Note: the PDK is modified. The flow below ran on ASAP7 with modified .lib files, in which the cells' delays, pin capacitances and power were randomly rescaled. The results are therefore not those of the original ASAP7. The other PDK files (.lef, .gds, wire RC) are unchanged.

### src/rtl/instr_fetch_unit.sv
// ----------------------------------------------------------------------------
// instr_fetch_unit
//
// Fetch front end that consumes the program counter. Whenever buffer space
// allows, it samples `pc` as the next fetch address. Otherwise it raises
// `pc_hold` so the PC keeps its value. For each sampled address it runs one
// request/acknowledge transaction to instruction memory. Returned bytes,
// tagged with their address, go into a small prefetch FIFO. The decoder
// drains that FIFO through a valid/ready handshake. A `flush` (taken jump)
// discards the buffered entries and any in-flight fetch.
//
// Ports:
//   clk          rising-edge clock
//   rst_n        asynchronous active-low reset
//   pc           current PC from the program counter
//   pc_hold      1 = address not captured this cycle, PC must hold
//   flush        discard FIFO contents and the in-flight fetch
//   imem_req     memory request, held until acknowledged
//   imem_addr    request address, stable while imem_req = 1
//   imem_ack     memory returns data this cycle
//   imem_rdata   instruction byte, valid with imem_ack
//   instr_valid  FIFO head valid
//   instr        FIFO head instruction
//   instr_pc     address of the FIFO head
//   instr_ready  decoder accepts the head when instr_valid = 1
// ----------------------------------------------------------------------------
module instr_fetch_unit #(
    parameter int ADDR_W = 8,
    parameter int DATA_W = 8,
    parameter int DEPTH  = 2
) (
    input  logic              clk,
    input  logic              rst_n,
    input  logic [ADDR_W-1:0] pc,
    output logic              pc_hold,
    input  logic              flush,
    output logic              imem_req,
    output logic [ADDR_W-1:0] imem_addr,
    input  logic              imem_ack,
    input  logic [DATA_W-1:0] imem_rdata,
    output logic              instr_valid,
    output logic [DATA_W-1:0] instr,
    output logic [ADDR_W-1:0] instr_pc,
    input  logic              instr_ready
);

    localparam int PTR_W = (DEPTH > 1) ? $clog2(DEPTH) : 1;
    // Two extra bits so both count (0..DEPTH) and count+1 fit without wrapping.
    localparam int CNT_W = PTR_W + 2;
    localparam int ENT_W = ADDR_W + DATA_W;

    localparam logic [CNT_W-1:0] DEPTH_C = CNT_W'(DEPTH);
    localparam logic [CNT_W-1:0] ONE_C   = CNT_W'(1);
    localparam logic [PTR_W-1:0] PTR_ONE = PTR_W'(1);

    typedef enum logic [1:0] {
        ST_IDLE = 2'd0,
        ST_REQ  = 2'd1,
        ST_DROP = 2'd2
    } state_t;

    state_t              state_r;
    state_t              state_n;
    logic [ADDR_W-1:0]   addr_r;
    logic [ENT_W-1:0]    mem_r [DEPTH];
    logic [PTR_W-1:0]    rd_ptr_r;
    logic [PTR_W-1:0]    wr_ptr_r;
    logic [PTR_W-1:0]    rd_ptr_n;
    logic [PTR_W-1:0]    wr_ptr_n;
    logic [CNT_W-1:0]    count_r;
    logic [CNT_W-1:0]    count_n;
    logic [CNT_W-1:0]    cnt_pop_s;
    logic                pop_s;
    logic                push_s;
    logic                capture_s;
    logic                req_s;
    logic [ENT_W-1:0]    push_entry_s;
    logic [ENT_W-1:0]    head_n;
    logic                instr_valid_r;
    logic [DATA_W-1:0]   instr_r;
    logic [ADDR_W-1:0]   instr_pc_r;

    // Handshake qualifiers. A flush overrides any pop or push in the same cycle.
    assign pop_s        = instr_valid_r & instr_ready & ~flush;
    assign push_s       = (state_r == ST_REQ) & imem_ack & ~flush;
    assign cnt_pop_s    = count_r - CNT_W'(pop_s);
    assign push_entry_s = {addr_r, imem_rdata};

    // FSM state register.
    always_ff @(posedge clk or negedge rst_n) begin
        if (!rst_n) begin
            state_r <= ST_IDLE;
        end else begin
            state_r <= state_n;
        end
    end

    // FSM next state. A request is never withdrawn: a flush while waiting
    // parks in DROP until the memory acknowledges.
    always_comb begin
        state_n = state_r;
        case (state_r)
            ST_IDLE: begin
                if (capture_s) begin
                    state_n = ST_REQ;
                end else begin
                    state_n = ST_IDLE;
                end
            end
            ST_REQ: begin
                if (imem_ack) begin
                    if (capture_s) begin
                        state_n = ST_REQ;
                    end else begin
                        state_n = ST_IDLE;
                    end
                end else if (flush) begin
                    state_n = ST_DROP;
                end else begin
                    state_n = ST_REQ;
                end
            end
            ST_DROP: begin
                if (imem_ack) begin
                    state_n = ST_IDLE;
                end else begin
                    state_n = ST_DROP;
                end
            end
            default: begin
                state_n = ST_IDLE;
            end
        endcase
    end

    // FSM outputs. Capture needs a free slot for the fetch it launches. In REQ
    // the slot must remain after this cycle's push, which allows back-to-back
    // fetches while the decoder drains.
    always_comb begin
        capture_s = 1'b0;
        req_s     = 1'b0;
        if (!rst_n) begin
            capture_s = 1'b0;
            req_s     = 1'b0;
        end else begin
            case (state_r)
                ST_IDLE: begin
                    req_s = 1'b0;
                    if (!flush && (cnt_pop_s < DEPTH_C)) begin
                        capture_s = 1'b1;
                    end else begin
                        capture_s = 1'b0;
                    end
                end
                ST_REQ: begin
                    req_s = 1'b1;
                    if (imem_ack && !flush && ((cnt_pop_s + ONE_C) < DEPTH_C)) begin
                        capture_s = 1'b1;
                    end else begin
                        capture_s = 1'b0;
                    end
                end
                ST_DROP: begin
                    req_s     = 1'b1;
                    capture_s = 1'b0;
                end
                default: begin
                    req_s     = 1'b0;
                    capture_s = 1'b0;
                end
            endcase
        end
    end

    // Fetch address register. It changes only when a new PC is captured.
    always_ff @(posedge clk or negedge rst_n) begin
        if (!rst_n) begin
            addr_r <= {ADDR_W{1'b0}};
        end else if (capture_s) begin
            addr_r <= pc;
        end else begin
            addr_r <= addr_r;
        end
    end

    // FIFO pointer and occupancy update. Pointers wrap naturally because
    // DEPTH is a power of two.
    always_comb begin
        rd_ptr_n = rd_ptr_r;
        wr_ptr_n = wr_ptr_r;
        count_n  = count_r;
        if (flush) begin
            rd_ptr_n = {PTR_W{1'b0}};
            wr_ptr_n = {PTR_W{1'b0}};
            count_n  = {CNT_W{1'b0}};
        end else begin
            if (pop_s) begin
                rd_ptr_n = rd_ptr_r + PTR_ONE;
            end else begin
                rd_ptr_n = rd_ptr_r;
            end
            if (push_s) begin
                wr_ptr_n = wr_ptr_r + PTR_ONE;
            end else begin
                wr_ptr_n = wr_ptr_r;
            end
            count_n = cnt_pop_s + CNT_W'(push_s);
        end
    end

    // Next head entry. If the new head is the slot being written this cycle,
    // forward the incoming data so an empty FIFO shows it one cycle after the ack.
    always_comb begin
        head_n = mem_r[rd_ptr_n];
        if (push_s && (rd_ptr_n == wr_ptr_r)) begin
            head_n = push_entry_s;
        end else begin
            head_n = mem_r[rd_ptr_n];
        end
    end

    // FIFO pointers and occupancy registers.
    always_ff @(posedge clk or negedge rst_n) begin
        if (!rst_n) begin
            rd_ptr_r <= {PTR_W{1'b0}};
            wr_ptr_r <= {PTR_W{1'b0}};
            count_r  <= {CNT_W{1'b0}};
        end else begin
            rd_ptr_r <= rd_ptr_n;
            wr_ptr_r <= wr_ptr_n;
            count_r  <= count_n;
        end
    end

    // FIFO storage.
    always_ff @(posedge clk or negedge rst_n) begin
        if (!rst_n) begin
            for (int i = 0; i < DEPTH; i++) begin
                mem_r[i] <= {ENT_W{1'b0}};
            end
        end else if (push_s) begin
            mem_r[wr_ptr_r] <= push_entry_s;
        end
    end

    // Registered FIFO head presented to the decoder.
    always_ff @(posedge clk or negedge rst_n) begin
        if (!rst_n) begin
            instr_valid_r <= 1'b0;
            instr_r       <= {DATA_W{1'b0}};
            instr_pc_r    <= {ADDR_W{1'b0}};
        end else begin
            instr_valid_r           <= (count_n != {CNT_W{1'b0}});
            {instr_pc_r, instr_r}   <= head_n;
        end
    end

    assign pc_hold     = ~capture_s;
    assign imem_req    = req_s;
    assign imem_addr   = addr_r;
    assign instr_valid = instr_valid_r;
    assign instr       = instr_r;
    assign instr_pc    = instr_pc_r;

endmodule

### config.mk
export PLATFORM = asap7
export DESIGN_NAME = instr_fetch_unit
export DESIGN_NICKNAME = d
export VERILOG_FILES = /design/src/rtl/instr_fetch_unit.sv
export SDC_FILE = /design/constraint.sdc
export NUM_CORES = 1
export LEC_CHECK = 0
export BC_NLDM_LIB_FILES = /design/modified/asap7sc7p5t_AO_RVT_FF_nldm_211120.lib /design/modified/asap7sc7p5t_INVBUF_RVT_FF_nldm_220122.lib /design/modified/asap7sc7p5t_OA_RVT_FF_nldm_211120.lib /design/modified/asap7sc7p5t_SIMPLE_RVT_FF_nldm_211120.lib /design/modified/asap7sc7p5t_SEQ_RVT_FF_nldm_220123.lib
export BUFFER_PORTS_ARGS = -buffer_cell BUFx3_ASAP7_75t_R
export CAP_MARGIN = 30
export CORE_AREA = 1 1 12.8 13
export CORNER = BC
export DETAILED_ROUTE_END_ITERATION = 8
export DIE_AREA = 0 0 13.8 14
export PLACE_DENSITY = 0.65
export REMOVE_ABC_BUFFERS = 1
export SYNTH_ARGS = -nofsm -noshare
export SYNTH_HDL_FRONTEND = slang
export SYNTH_SLANG_ARGS = --single-unit
### constraint.sdc
# times in ps, capacitances in fF
create_clock -name clk -period 520 [get_ports clk]
set_input_delay 26 -clock clk [delete_from_list [all_inputs] [get_ports clk]]
set_output_delay 26 -clock clk [all_outputs]
set_load 5 [all_outputs]
### asap7_excerpts/config.mk
# Some lines of asap7/config.mk
# The design's config.mk overrides what is set with ?=.
export DONT_USE_CELLS          = *x1p*_ASAP7* *xp*_ASAP7*
export DONT_USE_CELLS          += SDF* ICG*
export MIN_ROUTING_LAYER       ?= M2
export MIN_CLK_ROUTING_LAYER   ?= M4
export MAX_ROUTING_LAYER       ?= M7
### asap7_excerpts/tech.lef
# Some lines of asap7/lef/asap7_tech_1x_201209.lef
LAYER M1
  TYPE ROUTING ;
  DIRECTION VERTICAL ;
  PITCH 0.036 ;
  WIDTH 0.018 ;
END M1
LAYER M2
  TYPE ROUTING ;
  DIRECTION HORIZONTAL ;
  WIDTH 0.018 ;
  PITCH 0.045 0.036 ;
END M2
LAYER M3
  TYPE ROUTING ;
  DIRECTION VERTICAL ;
  PITCH 0.036 ;
  WIDTH 0.018 ;
END M3
LAYER M4
  TYPE ROUTING ;
  DIRECTION HORIZONTAL ;
  PITCH 0.048 ;
  WIDTH 0.024 ;
END M4
LAYER M5
  TYPE ROUTING ;
  DIRECTION VERTICAL ;
  PITCH 0.048 ;
  WIDTH 0.024 ;
END M5
LAYER M6
  TYPE ROUTING ;
  DIRECTION HORIZONTAL ;
  PITCH 0.064 ;
  WIDTH 0.032 ;
END M6
LAYER M7
  TYPE ROUTING ;
  DIRECTION VERTICAL ;
  PITCH 0.064 ;
  WIDTH 0.032 ;
  TYPE ROUTING ;
  DIRECTION VERTICAL ;
END M7
# Some lines of asap7/lef/asap7sc7p5t_28_R_1x_220121a.lef
SITE asap7sc7p5t
  CLASS CORE ;
  SIZE 0.054 BY 0.270 ;
END asap7sc7p5t
### asap7_excerpts/setRC.tcl
# Some lines of asap7/setRC.tcl
# kohm/um and fF/um, for estimates until the routed wires are extracted.
set_layer_rc -layer M2 -resistance 4.62311E-02 -capacitance 1.84542E-01
set_layer_rc -layer M3 -resistance 3.63251E-02 -capacitance 1.53955E-01
set_layer_rc -layer M4 -resistance 2.03083E-02 -capacitance 1.89434E-01
set_layer_rc -layer M5 -resistance 1.93005E-02 -capacitance 1.71593E-01
set_layer_rc -layer M6 -resistance 1.18619E-02 -capacitance 1.76146E-01
set_layer_rc -layer M7 -resistance 1.25311E-02 -capacitance 1.47030E-01
set_wire_rc -signal -resistance 3.23151E-02 -capacitance 1.73323E-01
set_wire_rc -clock -resistance 5.13971E-02 -capacitance 1.44549E-01
### asap7_excerpts/modified/cells.lib
/* modified .lib: these are not the original PDK's values */
/* Excerpt of the modified library that the flow read. It holds, for a selection of cell families,
   the type with the most instances after synthesis of run 1. Some cells of the worst setup path
   after layout of run 1 are included. Delay tables are given for some arcs of that path, cut to the
   rows and columns near its slews and loads. Where several tables fit an arc's edges, the slowest
   sets its delay; tables that set no delay on this path are left out. The other tables are samples,
   cut to their first index points. Units and nominal conditions, the same in each file, are given
   once. Everything else is left out. */
/* /design/modified/asap7sc7p5t_AO_RVT_FF_nldm_211120.lib (modified) */
library (asap7sc7p5t_AO_RVT_FF_nldm_211120) {
  delay_model : table_lookup;
  capacitive_load_unit (1,ff);
  leakage_power_unit : "1pW";
  time_unit : "1ps";
  voltage_unit : "1V";
  nom_voltage : 0.77;
  lu_table_template (delay_template_7x7_x1) {
    variable_1 : input_net_transition;
    variable_2 : total_output_net_capacitance;
  }
  power_lut_template (power_template_7x7_x1) {
    variable_1 : input_transition_time;
    variable_2 : total_output_net_capacitance;
  }
  cell (AO21x1_ASAP7_75t_R) {
    area : 0.08748;
    leakage_power () {
      value : 47.5688;
    }
    pin (Y) {
      direction : output;
      function : "(A1 * A2) + (B)";
      internal_power () {
        related_pin : "B";
        when : "(!A1 * !A2)";
        rise_power (power_template_7x7_x1) {
          index_1 ("5, 10, 20");
          index_2 ("0.72, 1.44, 2.88");
          values ( \
            "0.0984048, 0.103034, 0.107049", \
            "0.0936798, 0.0974892, 0.101645", \
            "0.0909132, 0.0943663, 0.0987547" \
          );
        }
      }
    }
    pin (A1) {
      direction : input;
      capacitance : 0.818411;
    }
    pin (A2) {
      direction : input;
      capacitance : 0.837108;
    }
    pin (B) {
      direction : input;
      capacitance : 0.837491;
    }
  }
  cell (AO22x2_ASAP7_75t_R) {
    area : 0.1458;
    pin (Y) {
      direction : output;
      function : "(A1 * A2) + (B1 * B2)";
      timing () {
        related_pin : "B2";
        timing_sense : positive_unate;
        timing_type : combinational;
        when : "(!A1 * A2 * B1)";
        cell_rise (delay_template_7x7_x1) {
          index_1 ("80, 160, 320");
          index_2 ("5.76, 11.52, 23.04");
          values ( \
            "36.635, 44.7989, 60.3504", \
            "43.5912, 51.8442, 67.3253", \
            "52.2607, 60.7494, 76.2664" \
          );
        }
      }
    }
    pin (A1) {
      direction : input;
      capacitance : 0.755969;
    }
    pin (A2) {
      direction : input;
      capacitance : 0.821625;
    }
    pin (B1) {
      direction : input;
      capacitance : 0.804383;
    }
    pin (B2) {
      direction : input;
      capacitance : 0.856371;
    }
  }
}
/* /design/modified/asap7sc7p5t_INVBUF_RVT_FF_nldm_220122.lib (modified) */
library (asap7sc7p5t_INVBUF_RVT_FF_nldm_211120) {
  lu_table_template (delay_template_7x7_x1) {
    variable_1 : input_net_transition;
    variable_2 : total_output_net_capacitance;
  }
  cell (BUFx2_ASAP7_75t_R) {
    area : 0.0729;
    leakage_power () {
      value : 50.4476;
    }
    pin (Y) {
      direction : output;
      function : "A";
    }
    pin (A) {
      direction : input;
      capacitance : 0.565501;
    }
  }
  cell (BUFx3_ASAP7_75t_R) {
    area : 0.08748;
    pin (Y) {
      direction : output;
      function : "A";
      timing () {
        related_pin : "A";
        timing_sense : positive_unate;
        timing_type : combinational;
        cell_fall (delay_template_7x7_x1) {
          index_1 ("10, 20");
          index_2 ("2.88, 5.76");
          values ( \
            "17.0949, 20.1025", \
            "20.5142, 23.5276" \
          );
        }
      }
    }
    pin (A) {
      direction : input;
      capacitance : 0.679643;
    }
  }
  cell (INVx1_ASAP7_75t_R) {
    area : 0.04374;
    leakage_power () {
      value : 11.4157;
    }
    pin (Y) {
      direction : output;
      function : "!A";
      timing () {
        related_pin : "A";
        timing_sense : negative_unate;
        timing_type : combinational;
        cell_fall (delay_template_7x7_x1) {
          index_1 ("10, 20, 40, 80");
          index_2 ("0.72, 1.44");
          values ( \
            "6.67879, 8.96848", \
            "8.40878, 11.481", \
            "10.5667, 14.7089", \
            "13.1149, 18.6732" \
          );
        }
      }
    }
    pin (A) {
      direction : input;
      capacitance : 0.717902;
    }
  }
}
/* /design/modified/asap7sc7p5t_OA_RVT_FF_nldm_211120.lib (modified) */
library (asap7sc7p5t_OA_RVT_FF_nldm_211120) {
  lu_table_template (delay_template_7x7_x1) {
    variable_1 : input_net_transition;
    variable_2 : total_output_net_capacitance;
  }
  power_lut_template (power_template_7x7_x1) {
    variable_1 : input_transition_time;
    variable_2 : total_output_net_capacitance;
  }
  cell (OA211x2_ASAP7_75t_R) {
    area : 0.11664;
    leakage_power () {
      value : 51.6389;
    }
    pin (Y) {
      direction : output;
      function : "(A1 * B * C) + (A2 * B * C)";
      timing () {
        related_pin : "A1";
        timing_sense : positive_unate;
        timing_type : combinational;
        cell_rise (delay_template_7x7_x1) {
          index_1 ("5, 10, 20");
          index_2 ("1.44, 2.88");
          values ( \
            "24.1988, 27.8044", \
            "25.9734, 29.4594", \
            "29.3901, 32.9608" \
          );
        }
      }
      internal_power () {
        related_pin : "C";
        when : "(!A1 * A2 * B)";
        rise_power (power_template_7x7_x1) {
          index_1 ("5, 10, 20");
          index_2 ("1.44, 2.88, 5.76");
          values ( \
            "0.290245, 0.297833, 0.309511", \
            "0.287554, 0.294884, 0.306664", \
            "0.284213, 0.290406, 0.294018" \
          );
        }
      }
    }
    pin (A1) {
      direction : input;
      capacitance : 0.519519;
    }
    pin (A2) {
      direction : input;
      capacitance : 0.547602;
    }
    pin (B) {
      direction : input;
      capacitance : 0.419536;
    }
    pin (C) {
      direction : input;
      capacitance : 0.429371;
    }
  }
}
/* /design/modified/asap7sc7p5t_SIMPLE_RVT_FF_nldm_211120.lib (modified) */
library (asap7sc7p5t_SIMPLE_RVT_FF_nldm_250407) {
  lu_table_template (delay_template_7x7) {
    variable_1 : input_net_transition;
    variable_2 : total_output_net_capacitance;
  }
  cell (AND2x2_ASAP7_75t_R) {
    area : 0.08748;
    cell_leakage_power : 40.2114;
    leakage_power () {
      value : 40.2114;
    }
    pin (Y) {
      direction : output;
      function : "(A * B)";
    }
    pin (A) {
      direction : input;
      capacitance : 0.52594;
    }
    pin (B) {
      direction : input;
      capacitance : 0.53662;
    }
  }
  cell (AND3x1_ASAP7_75t_R) {
    area : 0.08748;
    pin (Y) {
      direction : output;
      function : "(A * B * C)";
      timing () {
        related_pin : "C";
        timing_sense : positive_unate;
        timing_type : combinational;
        cell_rise (delay_template_7x7) {
          index_1 ("40, 80, 160");
          index_2 ("11.52, 23.04");
          values ( \
            "61.183, 97.1252", \
            "64.6801, 100.765", \
            "69.7388, 105.855" \
          );
        }
      }
    }
    pin (A) {
      direction : input;
      capacitance : 0.607589;
    }
    pin (B) {
      direction : input;
      capacitance : 0.569576;
    }
    pin (C) {
      direction : input;
      capacitance : 0.600238;
    }
  }
  cell (NAND2x1_ASAP7_75t_R) {
    area : 0.08748;
    cell_leakage_power : 25.558;
    leakage_power () {
      value : 25.558;
    }
    pin (Y) {
      direction : output;
      function : "(!A) + (!B)";
      timing () {
        related_pin : "A";
        timing_sense : negative_unate;
        timing_type : combinational;
        cell_rise (delay_template_7x7) {
          index_1 ("5, 10, 20");
          index_2 ("0.72, 1.44");
          values ( \
            "7.28964, 9.17177", \
            "8.83034, 10.7237", \
            "11.5566, 13.8094" \
          );
        }
      }
    }
    pin (A) {
      direction : input;
      capacitance : 1.20846;
    }
    pin (B) {
      direction : input;
      capacitance : 1.21022;
    }
  }
  cell (NOR2x1_ASAP7_75t_R) {
    area : 0.08748;
    cell_leakage_power : 16.5142;
    leakage_power () {
      value : 16.5142;
    }
    pin (Y) {
      direction : output;
      function : "(!A * !B)";
      timing () {
        related_pin : "A";
        timing_sense : negative_unate;
        timing_type : combinational;
        cell_rise (delay_template_7x7) {
          index_1 ("5, 10, 20");
          index_2 ("0.72, 1.44, 2.88");
          values ( \
            "10.228, 13.0756, 18.6453", \
            "12.0652, 15.0037, 20.6012", \
            "14.432, 17.9356, 24.1553" \
          );
        }
      }
    }
    pin (A) {
      direction : input;
      capacitance : 0.980496;
    }
    pin (B) {
      direction : input;
      capacitance : 0.993771;
    }
  }
  cell (OR4x1_ASAP7_75t_R) {
    area : 0.10206;
    cell_leakage_power : 29.3647;
    leakage_power () {
      value : 29.3647;
    }
    pin (Y) {
      direction : output;
      function : "(A) + (B) + (C) + (D)";
      timing () {
        related_pin : "A";
        timing_sense : positive_unate;
        timing_type : combinational;
        cell_rise (delay_template_7x7) {
          index_1 ("5, 10, 20");
          index_2 ("0.72, 1.44, 2.88");
          values ( \
            "9.86772, 11.9051, 15.7262", \
            "11.2776, 13.3175, 17.1497", \
            "13.2212, 15.3017, 19.1665" \
          );
        }
      }
    }
    pin (A) {
      direction : input;
      capacitance : 0.578098;
    }
    pin (B) {
      direction : input;
      capacitance : 0.540008;
    }
    pin (C) {
      direction : input;
      capacitance : 0.538854;
    }
    pin (D) {
      direction : input;
      capacitance : 0.55479;
    }
  }
  cell (TIEHIx1_ASAP7_75t_R) {
    area : 0.04374;
    cell_leakage_power : 0.458368;
    leakage_power () {
      value : 0.458368;
    }
    pin (H) {
      direction : output;
      function : "1";
    }
  }
  cell (XNOR2x2_ASAP7_75t_R) {
    area : 0.16038;
    cell_leakage_power : 91.0754;
    leakage_power () {
      value : 91.0754;
    }
    pin (Y) {
      direction : output;
      function : "(A * B) + (!A * !B)";
      timing () {
        related_pin : "A";
        timing_sense : non_unate;
        timing_type : combinational;
        cell_rise (delay_template_7x7) {
          index_1 ("5, 10, 20");
          index_2 ("1.44, 2.88");
          values ( \
            "28.2, 31.2837", \
            "29.7714, 32.8624", \
            "32.5215, 35.6086" \
          );
        }
      }
    }
    pin (A) {
      direction : input;
      capacitance : 1.12553;
    }
    pin (B) {
      direction : input;
      capacitance : 1.05491;
    }
  }
}
/* /design/modified/asap7sc7p5t_SEQ_RVT_FF_nldm_220123.lib (modified) */
library (asap7sc7p5t_SEQ_RVT_FF_nldm_220123) {
  lu_table_template (delay_template_7x7) {
    variable_1 : input_net_transition;
    variable_2 : total_output_net_capacitance;
  }
  power_lut_template (passive_power_template_7x1) {
    variable_1 : input_transition_time;
  }
  cell (DFFASRHQNx1_ASAP7_75t_R) {
    area : 0.37908;
    leakage_power () {
      value : 106.776;
    }
    pin (QN) {
      direction : output;
      function : "IQN";
      timing () {
        related_pin : "CLK";
        timing_sense : non_unate;
        timing_type : rising_edge;
        cell_fall (delay_template_7x7) {
          index_1 ("5, 10, 20");
          index_2 ("0.72, 1.44");
          values ( \
            "32.5049, 35.9922", \
            "33.8686, 37.3603", \
            "36.3626, 39.8488" \
          );
        }
      }
    }
    pin (CLK) {
      direction : input;
      capacitance : 0.679255;
      internal_power () {
        when : "(!D * !RESETN * !SETN * !QN)";
        rise_power (passive_power_template_7x1) {
          index_1 ("5, 10, 20");
          values ( \
            "0.29436, 0.290101, 0.285975" \
          );
        }
      }
    }
    pin (D) {
      direction : input;
      capacitance : 0.841629;
    }
    pin (RESETN) {
      direction : input;
      capacitance : 1.08393;
    }
    pin (SETN) {
      direction : input;
      capacitance : 1.57202;
    }
    ff (IQN,IQNN) {
      clear : "!SETN";
      clocked_on : "CLK";
      next_state : "!D";
      preset : "!RESETN";
    }
  }
}
The following results are with the modified .lib, not the original.
Cells and area after synthesis of run 1, for the excerpt's cell types
{"cell": "DFFASRHQNx1", "n": 64, "total_area_um2": 24.261}
{"cell": "INVx1", "n": 35, "total_area_um2": 1.531}
{"cell": "AO21x1", "n": 29, "total_area_um2": 2.537}
{"cell": "AND2x2", "n": 20, "total_area_um2": 1.750}
{"cell": "OA211x2", "n": 16, "total_area_um2": 1.866}
{"cell": "NOR2x1", "n": 16, "total_area_um2": 1.400}
{"cell": "BUFx2", "n": 10, "total_area_um2": 0.729}
{"cell": "XNOR2x2", "n": 6, "total_area_um2": 0.962}
{"cell": "AND3x1", "n": 6, "total_area_um2": 0.525}
{"cell": "BUFx3", "n": 4, "total_area_um2": 0.350}
{"cell": "NAND2x1", "n": 4, "total_area_um2": 0.350}
{"cell": "OR4x1", "n": 3, "total_area_um2": 0.306}
{"cell": "AO22x2", "n": 1, "total_area_um2": 0.146}
{"cell": "TIEHIx1", "n": 1, "total_area_um2": 0.044}
{"cell": "types not in the excerpt (19)", "n": 82, "total_area_um2": 10.643}
{"cell": "total", "n": 297, "total_area_um2": 47.400}

Worst setup path after layout of run 1, arc by arc
With extracted wires. A load is pins plus wire; the timer also models wire resistance, so a delay can differ from the table's value at that load.
{"block": "layout_launch", "path_kind": "reg-to-output", "launch_clock_arrival_ps": 52.4}
{"cell": "DFFASRHQNx1", "pins": "CLK->QN", "edge_in_out": "rise->fall", "wire_delay_in_ps": 0.0, "input_transition_ps": 19.9, "fanout": 2, "output_load_fF": 1.36, "cell_delay_ps": 39.4}
{"cell": "INVx1", "pins": "A->Y", "edge_in_out": "fall->rise", "wire_delay_in_ps": 0.1, "input_transition_ps": 16.5, "fanout": 6, "output_load_fF": 4.24, "cell_delay_ps": 20.6}
{"cell": "AND4x1", "pins": "C->Y", "edge_in_out": "rise->rise", "wire_delay_in_ps": 0.3, "input_transition_ps": 32.8, "fanout": 15, "output_load_fF": 12.96, "cell_delay_ps": 71.2}
{"cell": "AND3x1", "pins": "C->Y", "edge_in_out": "rise->rise", "wire_delay_in_ps": 0.5, "input_transition_ps": 101.0, "fanout": 9, "output_load_fF": 11.62, "cell_delay_ps": 65.6}
{"cell": "AO22x2", "pins": "B2->Y", "edge_in_out": "rise->rise", "wire_delay_in_ps": 0.3, "input_transition_ps": 90.4, "fanout": 10, "output_load_fF": 9.95, "cell_delay_ps": 42.8}
{"cell": "INVx1", "pins": "A->Y", "edge_in_out": "rise->fall", "wire_delay_in_ps": 1.5, "input_transition_ps": 37.1, "fanout": 1, "output_load_fF": 0.72, "cell_delay_ps": 10.2}
{"cell": "BUFx3", "pins": "A->Y", "edge_in_out": "fall->fall", "wire_delay_in_ps": 0.1, "input_transition_ps": 12.7, "fanout": 1, "output_load_fF": 5.24, "cell_delay_ps": 20.2}
{"block": "layout_path_end", "arrival_ps": 325.7, "required_ps": 494.0, "slack_ps": 168.3}

The following results are with the modified .lib, not the original.
==> impl_metrics.json, run 1 <==
{
  "grt_start_max_net_pins": 48,
  "ir_drop_mv": 2.14,
  "portBuffers": 47,
  "hp-class": "in -> reg",
  "antenna_cells": 0,
  "timing.setup.tns_ps": 0,
  "finalNonFillerCells": 520,
  "setup_ws_ps": 168,
  "total_power_mw": 0.738,
  "skew_ps": 3.30,
  "cp-startpoint": "state_r[0]$_DFF_PN0_",
  "holdCritStartpoint": "imem_rdata[0]",
  "path_max_fanout": 15,
  "path_buf_inv": 3,
  "crit_top_cell": "INVx1",
  "via_per_inst": 6.26,
  "vias": 3257,
  "synth_area_sq_um": 47.4,
  "seqPwrFrac_pct": 43.5,
  "reg2reg_from": "state_r[0]$_DFF_PN0_",
  "crit_path_top_delay_cell": "AND4x1",
  "num_rows": 44,
  "setup_violations": 0,
  "num_io_pins": 48,
  "cts_num_sinks": 64,
  "hold_depth": 3,
  "p_leak_nw": 14.5,
  "die_h_um": 14,
  "nNetsFinal": 448,
  "crit_path_start_kind": "flip-flop",
  "rsz0062_at_grt": "false",
  "synth_area_per_cell_sq_um": 0.160,
  "wl_per_cell_um": 1.78,
  "p_per_area_mw_per_mm2": 12600,
  "grt_pass1_wl_mm": 1.51,
  "cts-buffers-inserted": 9,
  "worst_pin_slew_ps": 167,
  "place.gp.congestion": 0.536,
  "die-area_sq_um": 193,
  "power_frac_comb_pct": 40.1,
  "drc": 0,
  "hold_viol_final": 0,
  "yosysSeqAreaShare_pct": 51.2,
  "period_needed_ps": 352,
  "fp.dieW_um": 13.8,
  "area_growth_pct": 23.7,
  "max_freq_mhz": 2840,
  "switchingPower_mw": 0.323,
  "ff2ff_path_depth": 5,
  "path_clk_slew_ps": 20,
  "drt_wl_total_um": 927,
  "crit_type": "reg -> out",
  "core_sq_um": 140,
  "min_period_over_period_pct": 67.6,
  "hpwl_um": 655,
  "arrival_ps": 326,
  "synth_top_area_share_pct": 51.2,
  "worstSkewPairLatency_ps": 53,
  "max_cap_violations": 0,
  "internal_power_mw": 0.415,
  "dp.cells": 478,
  "cp.depth": 6,
  "path_delay_family": "simple AND/OR/NAND/NOR gates",
  "drtPass1Iterations": 3,
  "cp.required_ps": 494,
  "cts_tree": "done",
  "maxSlewHeadroom_pct": 47.7,
  "grt_use_total_pct": 6.16,
  "root_buffer": "BUFx4",
  "postCtsSetupBuffers": 0,
  "final_core_util_pct": 41.9,
  "start_util_pct": 33.9,
  "switching_share_pct": 43.8,
  "finalMaxSlewViolations": 0,
  "synth.ff_latch_count": 64,
  "outcome": "finished, final reports clean",
  "fillCellCount": 709,
  "drt_iter0_drc": 51,
  "layout-drive-gt1-share_pct": 37.5,
  "ys_types": 33,
  "p_clk_share_pct": 16.3,
  "htreeDepth": 3,
  "crit_chain": "INVx1, AND4x1, AND3x1, AO22x2, INVx1, BUFx3",
  "place_ws_ps": 221,
  "ys_top_cells_by_area": "DFFASRHQNx1 (51%), AOI21x1 (5.4%), AO21x1 (5.4%)",
  "synth_cells": 297,
  "cpPeakStageDelay_ps": 71,
  "yosysTopAreaCell": "DFFASRHQNx1",
  "grt_pass1_vias": 3059,
  "end_kind": "output pin",
  "ys_warn_count": 1,
  "drtAntennaViolNets": 0,
  "cts_buffer_depth": 2,
  "grt-ovfl-total": 0
}
-- synthesized netlist by cell type --
master       count
BUFx4            1
AO21x2           9
INVx1           35
OR2x2            2
OR3x1            3
OR4x1            3
AOI211x1         7
INVx6            1
AO21x1          29
BUFx6f           4
OAI21x1          2
AOI221x1         8
AO32x1           1
INVx2            1
BUFx2           10
NAND2x1          4
BUFx3            4
OA211x2         16
XOR2x2           1
TIEHIx1          1
AND5x1           3
AO31x2           1
AND3x1           6
AO22x2           1
NOR2x1          16
AND2x2          20
AOI21x1         22
OA21x2          10
OA31x2           2
NAND2x2          1
AND4x1           3
DFFASRHQNx1     64
XNOR2x2          6
-- registers in the layout, summed over array words and instances (netlist names) --
name         count
instr_pc         8
mem_r           32
rd_ptr_r         1
instr            8
instr_valid      1
count_r          3
state_r          2
wr_ptr_r         1
imem_addr        8
-- power groups by stage --
stage	clock, mW	combinational [mW]	sequential [mW]
floorplan	0	0.232	0.317
global placement	0	0.292	0.326
detailed placement	0	0.295	0.327
CTS	0.122	0.298	0.322
global route	0.129	0.311	0.326
finish	0.121	0.296	0.321
-- through the flow --
stage          area (sq um)  hold WS (ps)
6_report               58.6          2.95
5_1_grt                58.6         0.161
4_1_cts                58.1        0.0302
3_5_place_dp           55.2          36.4
3_3_place_gp           55.2          35.9
2_1_floorplan          48.4          11.0
-- path summary, 6_finish.rpt --
kind	slack [ps]	to
setup / recovery	168	pc_hold
hold / removal	3	mem_r[16]$_DFFE_PN0P_
setup reg to reg	246	imem_addr[0]$_DFFE_PN0P_
hold reg to reg	36	mem_r[24]$_DFFE_PN0P_
max in group asynchronous	447	mem_r[4]$_DFFE_PN0P_
min in group asynchronous	18	instr_pc[4]$_DFF_PN0_
-- kinds of logic (layout without fill, tap and decap cells) --
group	after synthesis	after routing	share of synthesized area (%)
DFF	64	64	51.2
other	1	64	0.0923
and+or+nand+nor	61	61	11.8
xor gates and xnor gates	7	7	2.37
AOI/OAI and AO/OA	108	108	27.3
buffers and inverters	56	128	7.32
-- timing repair --
item / 4_1_cts / 5_1_grt
endpoints found under the hold margin: 42 / 7
hold buffers: 19 / 7
resized for setup: 0 / 0
-- final cells by class --
class / instances / area [sq um] / share of cell area, %
inverter: 37 / 1.71 / 2.91
clock buffer: 12 / 1.18 / 2.01
sequential: 64 / 24.3 / 41.4
multi-input combinational: 176 / 19.6 / 33.5
clock inverter: 4 / 0.306 / 0.522
timing repair buffer: 75 / 6.18 / 10.5
tie: 64 / 2.80 / 4.77
tap: 88 / 2.57 / 4.38
-- routing by layer --
metal	GRT usage, %	vias to the layer above	wire length, um
M4	1.57	47	57
M6	0	0	0
M7	0	-	0
M5	2.80	0	43
M3	12.2	166	465
M2	13.6	1828	360
M1	-	1216	-
-- cells in the final DEF, fill, tap and decap left out --
cell	instances
AND2x2	20
AND3x1	6
AND4x1	3
AND5x1	3
AO21x1	29
AO21x2	9
AO22x2	1
AO31x2	1
AO32x1	1
AOI211x1	7
AOI21x1	22
AOI221x1	8
BUFx2	26
BUFx3	52
BUFx4	9
DFFASRHQNx1	64
INVx1	35
INVx2	1
INVx3	3
INVx4	1
INVx6	1
NAND2x1	4
NAND2x2	1
NOR2x1	16
OA211x2	16
OA21x2	10
OA31x2	2
OAI21x1	2
OR2x2	2
OR3x1	3
OR4x1	3
TIEHIx1	64
XNOR2x2	6
XOR2x2	1
-- tightest hold or removal path, delay by kind of cell --
family	cells	cell delay, ps
compound gates	1	16
buf+inv	2	26
Power figures use the tool's default switching activity.
==> run 2, diff against run 1 <==
==> constraint.sdc (replaced) <==
# times in ps, capacitances in fF
create_clock -name clk -period 360 [get_ports clk]
set_input_delay 18 -clock clk [delete_from_list [all_inputs] [get_ports clk]]
set_output_delay 18 -clock clk [all_outputs]
set_load 5 [all_outputs]
The following results are with the modified .lib, not the original.
==> run 2 against run 1 <==
Effect of this change: non-clock buffer count increased by 15; first-iteration DRC count rose by 61%; die area is the same; worst hold slack better by 0.54 ps; cell count rose by 2.9%; combinational power increased by 46%.
==> impl_metrics.json, run 2 (synthesized netlist as in run 1, its figures left out) <==
{
  "r2r-end": "instr_pc[7]$_DFF_PN0_",
  "wl_m2_um": 342,
  "skew_ps": 3.46,
  "via_per_inst": 6.19,
  "portBuffers": 47,
  "crit_chain": "INVx1, AND4x1, AND3x1, BUFx3, AO22x2, INVx1, BUFx3",
  "wl_per_cell_um": 1.75,
  "maxSlewHeadroom_pct": 47.0,
  "layout-drive-gt1-share_pct": 39.6,
  "largest_register": "mem_r",
  "num_rows": 44,
  "end_kind": "output pin",
  "crit_path_top_delay_cell": "AND4x1",
  "multi_input_area_sq_um": 19.6,
  "hp-class": "in -> reg",
  "hold_viol_final": 0,
  "die-area_sq_um": 193,
  "fp.dieW_um": 13.8,
  "seq_area_sq_um": 24.3,
  "nNetsFinal": 463,
  "place_ws_ps": 94.4,
  "drc": 0,
  "cts_buffer_depth": 2,
  "root_buffer": "BUFx4",
  "grt-ovfl-total": 0,
  "crit_type": "reg -> out",
  "critPathCapture": "pc_hold",
  "num_io_pins": 48,
  "path_clk_slew_ps": 21,
  "drt_iter0_drc": 82,
  "grt_use_m2_pct": 13.3,
  "hold_depth": 4,
  "postCtsSetupBuffers": 0,
  "m3_usage_pct": 13.0,
  "ff2ff_path_depth": 5,
  "place.gp.congestion": 0.550,
  "grt_use_total_pct": 6.24,
  "grtUsagem4_pct": 1.20,
  "ff2ff_setup_slack_ps": 99,
  "setup_ws_ps": 35.1,
  "crit_path_start_kind": "flip-flop",
  "cp-startpoint": "state_r[0]$_DFF_PN0_",
  "path_max_fanout": 15,
  "holdCritStartpoint": "imem_ack",
  "rsz0062_at_grt": "false",
  "drtAntennaViolNets": 0,
  "cpPeakStageDelay_ps": 70,
  "grt_pass1_wl_mm": 1.54,
  "cts_num_sinks": 64,
  "max_freq_mhz": 3080,
  "wl_m4_um": 62,
  "grt-busiest-layer": "M2",
  "worst_pin_slew_ps": 170,
  "period_needed_ps": 325,
  "hold_buffers": 38,
  "timing.setup.tns_ps": 0,
  "drtPass1Iterations": 3,
  "final_cell_mix": "DFFASRHQNx1 (64), TIEHIx1 (64), BUFx3 (51), BUFx2 (39), INVx1 (35)",
  "worstSkewPairLatency_ps": 53,
  "cp.required_ps": 342,
  "die_h_um": 14,
  "m3_length_um": 484,
  "antenna_cells": 0,
  "vias": 3310,
  "cts-buffers-inserted": 9,
  "reg2reg_from": "state_r[0]$_DFF_PN0_",
  "cts_tree": "done",
  "cts-resized-gates": 0,
  "core_sq_um": 140,
  "grt_start_max_net_pins": 50,
  "max_cap_violations": 0,
  "min_period_over_period_pct": 90.3,
  "outcome": "finished, final reports clean",
  "area_growth_pct": 26.4,
  "p_per_area_mw_per_mm2": 17700,
  "hpwl_um": 652,
  "finalMaxSlewViolations": 0,
  "fillCellCount": 688,
  "start_util_pct": 33.9,
  "setup_violations": 0,
  "p_leak_nw": 15.0,
  "arrival_ps": 307,
  "largest_reg_flops": 32,
  "htreeDepth": 3,
  "ir_drop_mv": 3.01,
  "grt_pass1_vias": 3154,
  "drt_wl_total_um": 936
}
## run 2: critical path: cells and delay by family (launching register included)
family / cells / cell delay [ps]
AND/OR/NAND/NOR: 2 / 100
buffers and inverters: 4 / 77
flip-flops: 1 / 40
AO/OA/AOI/OAI: 1 / 34
## run 2: per-stage QoR
stage	std cells	hold slack (ps)	power, mW	utilization [%]	instance area [sq um]
final	535	3.49	1.06	42.8	59.9
after global routing	535	2.28	1.10	42.8	59.9
after global placement	479	27.2	0.892	39.6	55.3
after CTS	533	3.30	1.07	42.5	59.5
after detailed placement	479	27.1	0.896	39.6	55.3
after floorplan	341	2.96	0.793	-	48.4
## run 2: routing by layer
metal  vias to the layer above  part of all wire (%)
M1                        1246                     -
M2                        1859                    37
M3                         157                    52
M4                          46                   6.6
M5                           2                   4.9
M6                           0                     0
M7                           -                     0
## run 2: cell type report
type	count	share of cell area [%]
Tie cell	64	4.67
Clock inverter	6	0.657
Clock buffer	10	1.68
Inverter	37	2.85
Sequential cell	64	40.5
Multi-Input combinational cell	176	32.8
Timing Repair Buffer	90	12.6
Tap cell	88	4.28
## run 2: worst min path at each step
stage,slack [ps],to
floorplan,3,count_r[0]$_DFF_PN0_
global placement,27,instr_pc[4]$_DFF_PN0_
detailed placement,27,instr_pc[4]$_DFF_PN0_
CTS,3,state_r[0]$_DFF_PN0_
global route,2,state_r[0]$_DFF_PN0_
finish,3,state_r[0]$_DFF_PN0_
## run 2: report_power, final
part	switching (mW)	internal [mW]	leakage (nW)
Combinational	0.260	0.172	10.2
Clock	0.118	0.0490	0.521
Sequential	0.0883	0.374	4.27
Total	0.466	0.596	15.0
==> run 3, diff against run 2 <==
==> constraint.sdc (replaced) <==
# times in ps, capacitances in fF
create_clock -name clk -period 385 [get_ports clk]
set_input_delay 19.25 -clock clk [delete_from_list [all_inputs] [get_ports clk]]
set_output_delay 19.25 -clock clk [all_outputs]
set_load 5 [all_outputs]
The following results are with the modified .lib, not the original.
==> run 3 against run 2 <==
Effect of this change: via count up 0.30%; register-to-register slack better by 8 ps; combinational power down 6.7%; worst hold slack better by 1.1 ps; critical endpoint unchanged; design area down 0.39%; total power down 4.5%.
==> impl_metrics.json, run 3 (synthesized netlist as in run 1, its figures left out) <==
{
  "drt_iter0_drc": 68,
  "grtUsagem4_pct": 1.22,
  "crit_path_start_kind": "flip-flop",
  "finalNonFillerCells": 532,
  "crit_path_top_delay_cell": "AND4x1",
  "portBuffers": 47,
  "area_growth_pct": 25.9,
  "hpwl_um": 649,
  "grt-busiest-layer": "M2",
  "skew_ps": 3.99,
  "cpPeakStageDelay_ps": 72,
  "m3_usage_pct": 12.5,
  "placed_area_sq_um": 55.3,
  "max_cap_violations": 0,
  "cts_buffer_depth": 2,
  "final_cell_mix": "DFFASRHQNx1 (64), TIEHIx1 (64), BUFx3 (48), BUFx2 (38), INVx1 (35)",
  "drc": 0,
  "grt_start_max_net_pins": 62,
  "cp-startpoint": "state_r[0]$_DFF_PN0_",
  "outcome": "finished, final reports clean",
  "vias": 3320,
  "path_max_fanout": 15,
  "cts-buffers-inserted": 9,
  "root_buffer": "BUFx4",
  "maxSlewHeadroom_pct": 49.3,
  "timing.setup.tns_ps": 0,
  "ir_drop_mv": 2.83,
  "grt_pass1_vias": 3184,
  "core_sq_um": 140,
  "crit_top_cell": "INVx1",
  "via_per_inst": 6.24,
  "critPathCapture": "pc_hold",
  "worstSkewPairLatency_ps": 54,
  "largest_register": "mem_r",
  "drtAntennaViolNets": 0,
  "finalMaxSlewViolations": 0,
  "hold_viol_final": 0,
  "grt_use_m2_pct": 13.4,
  "drt_wl_total_um": 929,
  "largest_reg_flops": 32,
  "crit_chain": "INVx1, AND4x1, AND3x1, AO22x2, INVx1, BUFx3",
  "antenna_cells": 0,
  "nNetsFinal": 460,
  "drtPass1Iterations": 4,
  "htreeDepth": 3,
  "end_kind": "output pin",
  "max_freq_mhz": 2870,
  "grt_use_total_pct": 6.11,
  "period_needed_ps": 349,
  "dp.cells": 478,
  "place.gp.congestion": 0.533,
  "stdcell_area_sq_um": 59.7,
  "fp.dieW_um": 13.8,
  "grt_pass1_wl_mm": 1.52,
  "p_leak_nw": 14.8,
  "holdWs_ps": 4.59,
  "ff2ff_setup_slack_ps": 108,
  "p_per_area_mw_per_mm2": 17000,
  "reg2reg_from": "state_r[0]$_DFF_PN0_",
  "num_rows": 44,
  "path_clk_slew_ps": 23,
  "cts_num_sinks": 64,
  "start_util_pct": 33.9,
  "worst_pin_slew_ps": 162,
  "arrival_ps": 329,
  "wl_per_cell_um": 1.75,
  "die-area_sq_um": 193,
  "layout-drive-gt1-share_pct": 39.2,
  "r2r-end": "imem_addr[2]$_DFFE_PN0P_",
  "cp.required_ps": 366,
  "fillCellCount": 687,
  "ff2ff_path_depth": 5,
  "grt-ovfl-total": 0,
  "setup_violations": 0,
  "rsz0062_at_grt": "false",
  "die_h_um": 14,
  "min_period_over_period_pct": 90.5,
  "cts_tree": "done",
  "hp-class": "in -> reg",
  "crit_type": "reg -> out",
  "final_core_util_pct": 42.7,
  "num_io_pins": 48
}
## run 3: how the worst min path moves through the flow
stage / startpoint / endpoint / slack (ps) / cells after the start
floorplan: rst_n / count_r[0]$_DFF_PN0_ / 4 / 0
global placement: rst_n / state_r[0]$_DFF_PN0_ / 27 / 1
detailed placement: rst_n / state_r[0]$_DFF_PN0_ / 27 / 1
global route: imem_ack / state_r[0]$_DFF_PN0_ / 4 / 4
CTS: imem_ack / state_r[0]$_DFF_PN0_ / 4 / 4
finish: imem_ack / state_r[0]$_DFF_PN0_ / 5 / 4
## run 3: critical path, delay by kind of cell, from the launching register on
| family | cells | cell delay, ps |
|---|---|---|
| compound gates | 1 | 43 |
| buf+inv | 3 | 53 |
| flops | 1 | 40 |
| simple gates | 2 | 137 |
## run 3: area by class of cell
type | instances | area [sq um] | share of cell area [%]
sequential | 64 | 24.3 | 40.7
multi-input combinational | 176 | 19.6 | 32.9
timing repair buffer | 87 | 7.12 | 11.9
tie | 64 | 2.80 | 4.69
tap | 88 | 2.57 | 4.30
inverter | 37 | 1.71 | 2.86
clock buffer | 9 | 0.919 | 1.54
clock inverter | 7 | 0.671 | 1.12
## run 3: what timing repair did
| action | in CTS | in global routing |
|---|---|---|
| gates resized for setup | 0 | 0 |
| setup buffers | 0 | 0 |
| hold buffers | 38 | 0 |
| endpoints found under the hold margin | 32 | 0 |
| endpoints found under the setup margin | 0 | 0 |
## run 3: where the power goes
group / leakage, nW / total, mW / internal (mW) / switching, mW
sequential: 4.27 / 0.435 / 0.350 / 0.0848
combinational: 9.95 / 0.403 / 0.160 / 0.243
clock: 0.580 / 0.177 / 0.0498 / 0.127
total: 14.8 / 1.01 / 0.560 / 0.454
## run 3: per-stage QoR
step	worst slack [ps]	total power, mW
5_1_grt	25.1	1.05
3_3_place_gp	102	0.834
6_report	36.5	1.01
2_1_floorplan	103	0.741
4_1_cts	37.7	1.02
3_5_place_dp	97.8	0.840
## run 3: metal layers
layer,share of wire (%),up-vias,wire length (um)
M1,-,1240,-
M4,6.5,52,60
M7,0,-,0
M3,51,171,473
M2,38,1857,355
M5,4.3,0,40
M6,0,0,0
